**src/rtl/ex_operand_stage.sv**
```systemverilog
// ID/EX stage register with operand forwarding, load-use stall detection and a
// saturating stall-cycle counter.
module ex_operand_stage #(
  parameter int unsigned CNT_W = 16
) (
  input  logic             clk,
  input  logic             reset,
  input  logic             flush,
  input  logic             id_valid,
  input  logic [4:0]       id_rs,
  input  logic [4:0]       id_rt,
  input  logic [4:0]       id_rd,
  input  logic [31:0]      id_rs_data,
  input  logic [31:0]      id_rt_data,
  input  logic [31:0]      id_imm,
  input  logic             id_alusrc,
  input  logic [3:0]       id_aluctl,
  input  logic             id_memread,
  input  logic             id_regwrite,
  input  logic             exmem_regwrite,
  input  logic [4:0]       exmem_rd,
  input  logic [31:0]      exmem_data,
  input  logic             memwb_regwrite,
  input  logic [4:0]       memwb_rd,
  input  logic [31:0]      memwb_data,
  output logic             ex_valid,
  output logic             ex_memread,
  output logic             ex_regwrite,
  output logic [3:0]       ex_ctl,
  output logic [4:0]       ex_rd,
  output logic [31:0]      ex_a,
  output logic [31:0]      ex_b,
  output logic [31:0]      ex_store_data,
  output logic             stall,
  output logic [CNT_W-1:0] stall_count
);

  logic             valid_q, memread_q, regwrite_q, alusrc_q;
  logic [4:0]       rs_q, rt_q, rd_q;
  logic [3:0]       aluctl_q;
  logic [31:0]      rs_data_q, rt_data_q, imm_q;
  logic [CNT_W-1:0] count_q;
  logic             bubble;
  logic [31:0]      rs_fwd, rt_fwd;

  assign stall = valid_q & memread_q & regwrite_q & (rd_q != 5'd0) & id_valid & ~flush &
                 ((id_rs == rd_q) | (id_rt == rd_q));

  assign bubble = reset | flush | stall;

  always_ff @(posedge clk) begin
    if (bubble) begin
      valid_q    <= 1'b0;
      memread_q  <= 1'b0;
      regwrite_q <= 1'b0;
      aluctl_q   <= 4'b0000;
      rd_q       <= 5'd0;
      rs_q       <= 5'd0;
      rt_q       <= 5'd0;
      alusrc_q   <= 1'b0;
    end else begin
      valid_q    <= id_valid;
      memread_q  <= id_memread;
      regwrite_q <= id_regwrite;
      aluctl_q   <= id_aluctl;
      rd_q       <= id_rd;
      rs_q       <= id_rs;
      rt_q       <= id_rt;
      alusrc_q   <= id_alusrc;
    end
  end

  // Data fields are don't-care in a bubble, so they load unconditionally.
  always_ff @(posedge clk) begin
    rs_data_q <= id_rs_data;
    rt_data_q <= id_rt_data;
    imm_q     <= id_imm;
  end

  always_ff @(posedge clk) begin
    if (reset) begin
      count_q <= '0;
    end else if (stall && (count_q != {CNT_W{1'b1}})) begin
      count_q <= count_q + {{(CNT_W-1){1'b0}}, 1'b1};
    end
  end

  // EX/MEM wins over MEM/WB; register 0 always keeps its registered value.
  always_comb begin
    rs_fwd = rs_data_q;
    if (exmem_regwrite && (exmem_rd != 5'd0) && (exmem_rd == rs_q)) begin
      rs_fwd = exmem_data;
    end else if (memwb_regwrite && (memwb_rd != 5'd0) && (memwb_rd == rs_q)) begin
      rs_fwd = memwb_data;
    end
  end

  always_comb begin
    rt_fwd = rt_data_q;
    if (exmem_regwrite && (exmem_rd != 5'd0) && (exmem_rd == rt_q)) begin
      rt_fwd = exmem_data;
    end else if (memwb_regwrite && (memwb_rd != 5'd0) && (memwb_rd == rt_q)) begin
      rt_fwd = memwb_data;
    end
  end

  assign ex_valid      = valid_q;
  assign ex_memread    = memread_q;
  assign ex_regwrite   = regwrite_q;
  assign ex_ctl        = aluctl_q;
  assign ex_rd         = rd_q;
  assign ex_a          = rs_fwd;
  assign ex_b          = alusrc_q ? imm_q : rt_fwd;
  assign ex_store_data = rt_fwd;
  assign stall_count   = count_q;

endmodule

```
**config.mk**
```make
export PLATFORM = ihp-sg13g2
export DESIGN_NAME = ex_operand_stage
export DESIGN_NICKNAME = d
export VERILOG_FILES = /design/src/rtl/ex_operand_stage.sv
export SDC_FILE = /design/constraint.sdc
export NUM_CORES = 1
export LEC_CHECK = 0
export BUFFER_PORTS_ARGS = -buffer_cell sg13g2_buf_2
export CORE_ASPECT_RATIO = 0.7
export CORE_MARGIN = 20
export CORE_UTILIZATION = 48
export CTS_CLUSTER_SIZE = 6
export DETAILED_ROUTE_END_ITERATION = 6
export GPL_TIMING_DRIVEN = 0
export PLACE_DENSITY = 0.82
export SLEW_MARGIN = 20
export SYNTH_ARGS = -nofsm -noshare
export SYNTH_HDL_FRONTEND = slang
export SYNTH_SLANG_ARGS = --single-unit
```
**constraint.sdc**
```tcl
create_clock -name clk -period 1.5 [get_ports clk]
set_input_delay 0.15 -clock clk [delete_from_list [all_inputs] [get_ports clk]]
set_output_delay 0.15 -clock clk [all_outputs]
set_load 0.01 [all_outputs]
```
**ihp-sg13g2_excerpts/config.mk**
```make
# Some lines of ihp-sg13g2/config.mk
# The design's config.mk overrides what is set with ?=.
export DONT_USE_CELLS += \
sg13g2_lgcp_1 \
sg13g2_sighold \
sg13g2_slgcp_1 \
sg13g2_dfrbp_2
export IO_PLACER_V ?= Metal2
export IO_PLACER_H ?= Metal3
export CORE_MARGIN ?= 17.5
export PLACE_DENSITY ?= 0.65
export MIN_ROUTING_LAYER    ?= Metal2
export MAX_ROUTING_LAYER    ?= Metal5
```
**ihp-sg13g2_excerpts/tech.lef**
```lef
# Some lines of ihp-sg13g2/lef/sg13g2_tech.lef
LAYER Metal2
  TYPE ROUTING ;
  DIRECTION VERTICAL ;
  PITCH 0.48 ;
  WIDTH 0.20 ;
END Metal2
LAYER Metal3
  TYPE ROUTING ;
  DIRECTION HORIZONTAL ;
  PITCH 0.42 ;
  WIDTH 0.20 ;
END Metal3
LAYER Metal4
  TYPE ROUTING ;
  DIRECTION VERTICAL ;
  PITCH 0.48 ;
  WIDTH 0.20 ;
END Metal4
LAYER Metal5
  TYPE ROUTING ;
  DIRECTION HORIZONTAL ;
  PITCH 0.42 ;
  WIDTH 0.20 ;
END Metal5
# Some lines of ihp-sg13g2/lef/sg13g2_stdcell.lef
SITE CoreSite
  CLASS CORE ;
  SIZE 0.48 BY 3.78 ;
END CoreSite
```
**ihp-sg13g2_excerpts/setRC.tcl**
```tcl
# Some lines of ihp-sg13g2/setRC.tcl
# kohm/um and pF/um, for estimates until the routed wires are extracted.
set_layer_rc -layer Metal2 -resistance 2.53519E-03 -capacitance 1.69121E-04
set_layer_rc -layer Metal3 -resistance 1.54329E-03 -capacitance 1.82832E-04
set_layer_rc -layer Metal4 -resistance 6.31424E-04 -capacitance 1.66454E-04
set_layer_rc -layer Metal5 -resistance 6.84051E-04 -capacitance 8.57431E-05
set_wire_rc -signal -resistance 2.07259E-03 -capacitance 1.73072E-04
set_wire_rc -clock -resistance 2.48603E-03 -capacitance 1.44812E-04
```
**ihp-sg13g2_excerpts/cells.lib**
```liberty
/* Excerpt of the cell library that the flow read, with its values unchanged. Cells: for some kinds
   of gate, the type with the most instances after synthesis. Some cells of the worst setup path
   after synthesis are included. Delay tables are given for some arcs of that path, cut to the rows
   and columns near its slews and loads. Everything else is left out. */
/* ihp-sg13g2/lib/sg13g2_stdcell_typ_1p20V_25C.lib */
library (sg13g2_stdcell_typ_1p20V_25C) {
  delay_model : table_lookup;
  capacitive_load_unit (1,pf);
  leakage_power_unit : "1pW";
  time_unit : "1ns";
  voltage_unit : "1V";
  nom_temperature : 25;
  nom_voltage : 1.2;
  operating_conditions (sg13g2_stdcell_typ_1p20V_25C) {
    process : 1;
    temperature : 25;
    voltage : 1.2;
  }
  lu_table_template (TIMING_DELAY_7x7ds1) {
    variable_1 : input_net_transition;
    variable_2 : total_output_net_capacitance;
  }
  cell (sg13g2_a21oi_1) {
    area : 9.072;
    cell_leakage_power : 114.477;
    pin (Y) {
      direction : "output";
      function : "!((A1*A2)+B1)";
    }
    pin (A1) {
      direction : "input";
      capacitance : 0.00301392;
      rise_capacitance : 0.00298592;
      fall_capacitance : 0.00304192;
    }
    pin (A2) {
      direction : "input";
      capacitance : 0.00304949;
      rise_capacitance : 0.00309582;
      fall_capacitance : 0.00300316;
    }
    pin (B1) {
      direction : "input";
      capacitance : 0.00287829;
      rise_capacitance : 0.0029488;
      fall_capacitance : 0.00280779;
    }
  }
  cell (sg13g2_and2_1) {
    area : 9.072;
    pin (X) {
      direction : "output";
      function : "(A*B)";
      timing () {
        related_pin : "B";
        timing_sense : positive_unate;
        timing_type : combinational;
        cell_rise (TIMING_DELAY_7x7ds1) {
          index_1 ("0.0186, 0.0966, 0.174");
          index_2 ("0.001, 0.0234");
          values ( \
            "0.0708644, 0.139707", \
            "0.101782, 0.171414", \
            "0.12286, 0.19369" \
          );
        }
      }
    }
    pin (A) {
      direction : "input";
      capacitance : 0.00254256;
      rise_capacitance : 0.00254437;
      fall_capacitance : 0.00254074;
    }
    pin (B) {
      direction : "input";
      capacitance : 0.00253612;
      rise_capacitance : 0.0025895;
      fall_capacitance : 0.00248274;
    }
  }
  cell (sg13g2_buf_8) {
    area : 23.5872;
    pin (X) {
      direction : "output";
      function : "A";
      timing () {
        related_pin : "A";
        timing_sense : positive_unate;
        timing_type : combinational;
        cell_rise (TIMING_DELAY_7x7ds1) {
          index_1 ("0.174, 0.3294, 0.6408");
          index_2 ("0.001, 0.1872, 0.312");
          values ( \
            "0.118276, 0.194256, 0.23788", \
            "0.153844, 0.234287, 0.277558", \
            "0.202884, 0.292883, 0.335451" \
          );
        }
      }
    }
    pin (A) {
      direction : "input";
      capacitance : 0.00856578;
      rise_capacitance : 0.00870885;
      fall_capacitance : 0.00842272;
    }
  }
  cell (sg13g2_dfrbpq_1) {
    area : 48.9888;
    cell_leakage_power : 510.516;
    pin (Q) {
      direction : "output";
      function : "IQ";
      timing () {
        related_pin : "CLK";
        timing_sense : non_unate;
        timing_type : rising_edge;
        cell_fall (TIMING_DELAY_7x7ds1) {
          index_1 ("0.0186, 0.0966");
          index_2 ("0.001, 0.0234");
          values ( \
            "0.154285, 0.209118", \
            "0.191894, 0.246853" \
          );
        }
      }
    }
    pin (CLK) {
      direction : "input";
      capacitance : 0.00276968;
      rise_capacitance : 0.00296935;
      fall_capacitance : 0.00253673;
    }
    pin (D) {
      direction : "input";
      capacitance : 0.00141962;
      rise_capacitance : 0.00140953;
      fall_capacitance : 0.00142972;
    }
    pin (RESET_B) {
      direction : "input";
      capacitance : 0.00508666;
      rise_capacitance : 0.00509659;
      fall_capacitance : 0.00507838;
    }
    ff (IQ,IQN) {
      clear : "RESET_B'";
      clocked_on : "CLK";
      next_state : "D";
    }
  }
  cell (sg13g2_inv_1) {
    area : 5.4432;
    cell_leakage_power : 63.0032;
    pin (Y) {
      direction : "output";
      function : "!(A)";
    }
    pin (A) {
      direction : "input";
      capacitance : 0.00286745;
      rise_capacitance : 0.0029192;
      fall_capacitance : 0.00281571;
    }
  }
  cell (sg13g2_inv_2) {
    area : 7.2576;
    pin (Y) {
      direction : "output";
      function : "!(A)";
      timing () {
        related_pin : "A";
        timing_sense : negative_unate;
        timing_type : combinational;
        cell_fall (TIMING_DELAY_7x7ds1) {
          index_1 ("0.0186, 0.0966");
          index_2 ("0.001, 0.0468");
          values ( \
            "0.0173028, 0.0716669", \
            "0.0342181, 0.117249" \
          );
        }
      }
    }
    pin (A) {
      direction : "input";
      capacitance : 0.00567488;
      rise_capacitance : 0.0057764;
      fall_capacitance : 0.00557335;
    }
  }
  cell (sg13g2_mux2_1) {
    area : 18.144;
    cell_leakage_power : 246.339;
    pin (X) {
      direction : "output";
      function : "(!S*A0)+(S*A1)";
    }
    pin (A0) {
      direction : "input";
      capacitance : 0.00278055;
      rise_capacitance : 0.00282301;
      fall_capacitance : 0.00273808;
    }
    pin (A1) {
      direction : "input";
      capacitance : 0.00288461;
      rise_capacitance : 0.0029269;
      fall_capacitance : 0.00284232;
    }
    pin (S) {
      direction : "input";
      capacitance : 0.00505031;
      rise_capacitance : 0.00509659;
      fall_capacitance : 0.00500403;
    }
  }
  cell (sg13g2_nor2_1) {
    area : 7.2576;
    cell_leakage_power : 82.9235;
    pin (Y) {
      direction : "output";
      function : "!(A+B)";
    }
    pin (A) {
      direction : "input";
      capacitance : 0.00304068;
      rise_capacitance : 0.00301218;
      fall_capacitance : 0.00306918;
    }
    pin (B) {
      direction : "input";
      capacitance : 0.00291906;
      rise_capacitance : 0.00299277;
      fall_capacitance : 0.00284534;
    }
  }
  cell (sg13g2_or2_2) {
    area : 10.8864;
    pin (X) {
      direction : "output";
      function : "(A+B)";
      timing () {
        related_pin : "B";
        timing_sense : positive_unate;
        timing_type : combinational;
        cell_rise (TIMING_DELAY_7x7ds1) {
          index_1 ("0.0186, 0.0966");
          index_2 ("0.001, 0.0468");
          values ( \
            "0.0626715, 0.1338", \
            "0.102294, 0.174421" \
          );
        }
      }
    }
    pin (A) {
      direction : "input";
      capacitance : 0.00245609;
      rise_capacitance : 0.00244437;
      fall_capacitance : 0.00246782;
    }
    pin (B) {
      direction : "input";
      capacitance : 0.00228363;
      rise_capacitance : 0.00233603;
      fall_capacitance : 0.00223122;
    }
  }
}
```
; ---- The excerpt's cells in the synthesized netlist
[synth_cell_usage]
columns = cell_type, count, area_um2
row1 = dfrbpq_1, 135, 6613.5
row2 = a21oi_1, 67, 607.8
row3 = mux2_1, 64, 1161.2
row4 = nor2_1, 43, 312.1
row5 = inv_1, 39, 212.3
row6 = and2_1, 23, 208.7
row7 = buf_8, 4, 94.3
row8 = or2_2, 1, 10.9
row9 = inv_2, 1, 7.3
row10 = other types (23), 212, 2275.8
row11 = total, 589, 11503.9

; ---- Cell delays on the worst setup path before layout
; Ideal clock, no wire load.
[synth_path_start]
path_kind = register to register
launch_clk_at_ns = 0.0000
[synth_arcs]
columns = cell_type, arc, edges, in_slew_ns, fanout, load_cap_pF, cell_delay_ns
row1 = dfrbpq_1, CLK -> Q, rise -> fall, 0.0000, 4, 0.0233, 0.1999
row2 = or4_1, A -> X, fall -> fall, 0.0784, 1, 0.0032, 0.2148
row3 = o21ai_1, A2 -> Y, fall -> rise, 0.0427, 1, 0.0039, 0.0880
row4 = buf_4, A -> X, rise -> rise, 0.0792, 10, 0.0320, 0.1289
row5 = or2_2, B -> X, rise -> rise, 0.0505, 3, 0.0122, 0.0964
row6 = inv_2, A -> Y, rise -> fall, 0.0406, 3, 0.0184, 0.0459
row7 = nor3_2, C -> Y, fall -> rise, 0.0373, 5, 0.0252, 0.1621
row8 = buf_8, A -> X, rise -> rise, 0.1918, 10, 0.0259, 0.1326
row9 = and2_1, B -> X, rise -> rise, 0.0344, 1, 0.0014, 0.0784
[synth_capture]
arrival_time_ns = 1.1468
required_ns = 1.3841
slack_ns = 0.2373

==> results.json <==
{
  "rr_startpoint": "stall_count[6]",
  "required_ps": 1350,
  "ctsLongestPathBuffers": 3,
  "ys_seq_elements": 135,
  "ir_drop_v": 0.00484,
  "vias_per_cell": 6.71,
  "critPathKind": "register to output pin",
  "yosysTopAreaCell": "dfrbpq_1",
  "coreArea_um2": 23100,
  "rows": 33,
  "rsz0062_at_grt": "yes",
  "die_w_um": 225,
  "path_clk_slew_ps": 20,
  "vias": 9017,
  "fin_tns_setup_ps": -44210,
  "netlist_instances": 589,
  "arrival_ps": 1940,
  "yosys.area_share.simple_pct": 12.7,
  "crit_fanout": 8,
  "cts-buffers-inserted": 49,
  "die-area_um2": 38200,
  "failed_checks": "max-fanout violations, negative setup slack",
  "p_switching_mw": 2.25,
  "cap_violations": 0,
  "cp-startpoint": "rt_q[1]",
  "ios": 323,
  "syn_area_um2": 11500,
  "outcome": "finished, violations left",
  "grt.overflow.total": 0,
  "cts_tree": "built",
  "hp-start": "reset",
  "routedWlPerCell_um": 45.8,
  "grt_pass1_vias": 7554,
  "final_net_count": 1536,
  "drtIter0Drc": 1251,
  "wl_metal3_mm": 22.4,
  "drc": 0,
  "globalRouteTotalUtil_pct": 16.0,
  "drive_gt1_share_pct": 42.3,
  "layout_min_cycle_time_ps": 2090,
  "yosys-top-cells-area": "dfrbpq_1 (57%), mux2_1 (10%), a21oi_1 (5.3%)",
  "antenna_left": 0,
  "pwr-share-seq_pct": 45.2,
  "nFillCells": 285,
  "synth_comb_area_leader": "simple AND/OR/NAND/NOR gates",
  "fp.dieH_um": 170,
  "combinationalPowerShare_pct": 12.0,
  "dr.pass1.iters": 5,
  "synth_compound_area_share_pct": 9.64,
  "place_congestion": 0.617,
  "maxSlewHeadroom_pct": 81.0,
  "setup_viol": 122,
  "worst_slack_ps": -593,
  "wl_metal4_mm": 10.6,
  "tightest_slew_ps": 477,
  "internal_power_mw": 8.81,
  "pwr-share-clk_pct": 42.8,
  "fmax_mhz": 478,
  "finalHoldViolCount": 0,
  "nWellTaps": 0,
  "htree_num_levels": 5,
  "ys_seq_area_share_pct": 57.5,
  "post-place-cells": 1078,
  "wl_metal2_mm": 28.4,
  "p_leak_nw": 395,
  "netSwitchingFraction_pct": 20.3,
  "min_period_over_period_pct": 140,
  "crit_path_end_kind": "output pin",
  "ys_warn_count": 1,
  "antennaDiodeCount": 0,
  "grt_max_degree": 17,
  "slew_violations": 0,
  "power.density_nw_per_um2": 497,
  "synthMuxAreaShare_pct": 10.1,
  "stdcell_count": 1343,
  "cts-root-buf": "buf_8",
  "cp-start-kind": "register",
  "synth_xor_area_share_pct": 4.67,
  "syn2layout_area_growth_pct": 93.4,
  "hpwl_mm": 28.1,
  "io_buffers": 322,
  "drv_fanout": 1,
  "wl_mm": 61.5,
  "worst_hold_slack_ps": 89.6,
  "synth_top_cell_area_share_pct": 57.5,
  "ys_types": 32,
  "clock_latency_ps": 370,
  "grt_pass1_wl_mm": 66.9,
  "worst_hold_path_type": "input port to register",
  "antenna_found_initial": 0,
  "ys.flop_type": "dfrbpq_1",
  "finClkSkew_ps": 5.08,
  "start_util_pct": 49.9,
  "synth_area_per_cell_um2": 19.5,
  "clkSinkCount": 135
}
-- per-stage QoR --
step / setup WS, ps / instance area [µm²] / utilization (%) / power [mW]
3_5_place_dp: -371 / 15600 / 67.8 / 5.75
5_1_grt: -656 / 22300 / 96.5 / 11.2
6_report: -593 / 22300 / 96.5 / 11.1
2_1_floorplan: 237 / 12500 / - / 5.33
4_1_cts: -374 / 20200 / 87.8 / 10.5
3_3_place_gp: -44.2 / 15400 / 66.8 / 5.72
-- area by class of cell --
class                   count  area (µm²)  share of cell area, %
tie cells                 135         980                   4.40
clock buffers              49        1500                   6.76
multi-input cells         375        4740                   21.3
clock inverters             7        38.1                  0.171
flip-flops and latches    135        6640                   29.8
repair buffers            565        7170                   32.2
inverters                  40         223                   1.00
plain buffers              37         953                   4.28
-- worst paths after layout --
path                                         to  slack, ps  cells after the start
worst max-delay path                   ex_b[23]       -590                     11
worst min-delay path             stall_count[4]         90                      3
worst max register to register  stall_count[15]       -200                      5
worst min register to register   stall_count[5]        390                      2
-- state kept, by name, summed over array words and instances (netlist names) --
| signal | count |
|---|---|
| ex_rd | 5 |
| rt_data_q | 32 |
| imm_q | 32 |
| stall_count | 16 |
| ex_valid | 1 |
| rs_data_q | 32 |
| ex_regwrite | 1 |
| ex_ctl | 4 |
| rt_q | 5 |
| ex_memread | 1 |
| alusrc_q | 1 |
| rs_q | 5 |
-- kinds of logic (layout without fill, tap and decap cells) --
logic type,Yosys count,count (layout)
AND/OR/NAND/NOR,161,161
flip-flops,135,135
AO/OA/AOI/OAI,113,113
buffers and inverters,78,698
multiplexers,64,64
XOR/XNOR,37,37
other,1,135
-- critical path, cell delays in order (launching register included) --
cell	delay [ps]
dfrbpq_2	190
xnor2_1	130
nand4_1	210
nor3_2	110
buf_4	130
buf_16	90
buf_16	80
buf_16	70
a21oi_2	60
a22oi_1	190
mux2_1	190
buf_2	110
-- placed cells by master, fill, tap and decap left out, types with 33 or more instances in the layout --
cell type	instances
a21oi_2	50
a22oi_1	33
buf_1	75
buf_16	55
buf_2	331
buf_8	68
dfrbpq_1	120
dlygate4sd3_1	118
inv_1	46
mux2_1	64
nand2b_1	34
tiehi	135
-- Yosys cell counts (2+ instances only) --
cell      count
a21o_1        4
a21oi_1      67
a21oi_2       2
a22oi_1      33
and2_1       23
and3_1        4
buf_1        13
buf_2        19
buf_4         2
buf_8         4
dfrbpq_1    135
inv_1        39
mux2_1       64
nand2_1       9
nand2b_1     34
nand3_1      13
nand4_1       4
nor2_1       43
nor2b_1       3
nor3_1        8
nor4_1       11
nor4_2        2
o21ai_1       7
or4_1         3
xnor2_1      20
xor2_1       17
-- timing repair --
| item | 4_1_cts | 5_1_grt |
|---|---|---|
| pin swaps | 35 | 81 |
| gates resized for setup | 122 | 188 |
| setup buffers | 42 | 58 |
| setup endpoints to repair | 118 | 126 |
| hold buffers | 119 | 0 |
| cloned | 0 | 0 |
| endpoints found under the hold margin | 119 | 0 |
-- layer usage --
metal	share of wire [%]	vias up	track usage, %
Metal1	-	3491	-
Metal2	46	4427	42.4
Metal3	36	1076	22.4
Metal4	17	23	2.02
Metal5	0.25	-	0
-- power groups by stage --
| stage | logic (mW) | registers (mW) | clock network (mW) |
|---|---|---|---|
| global placement | 0.719 | 5.00 | 0 |
| finish | 1.32 | 5.00 | 4.74 |
| floorplan | 0.334 | 5.00 | 0 |
| CTS | 1.02 | 4.98 | 4.51 |
| global route | 1.37 | 5.00 | 4.84 |
| detailed placement | 0.747 | 5.01 | 0 |
(Power assumes the default switching activity.)
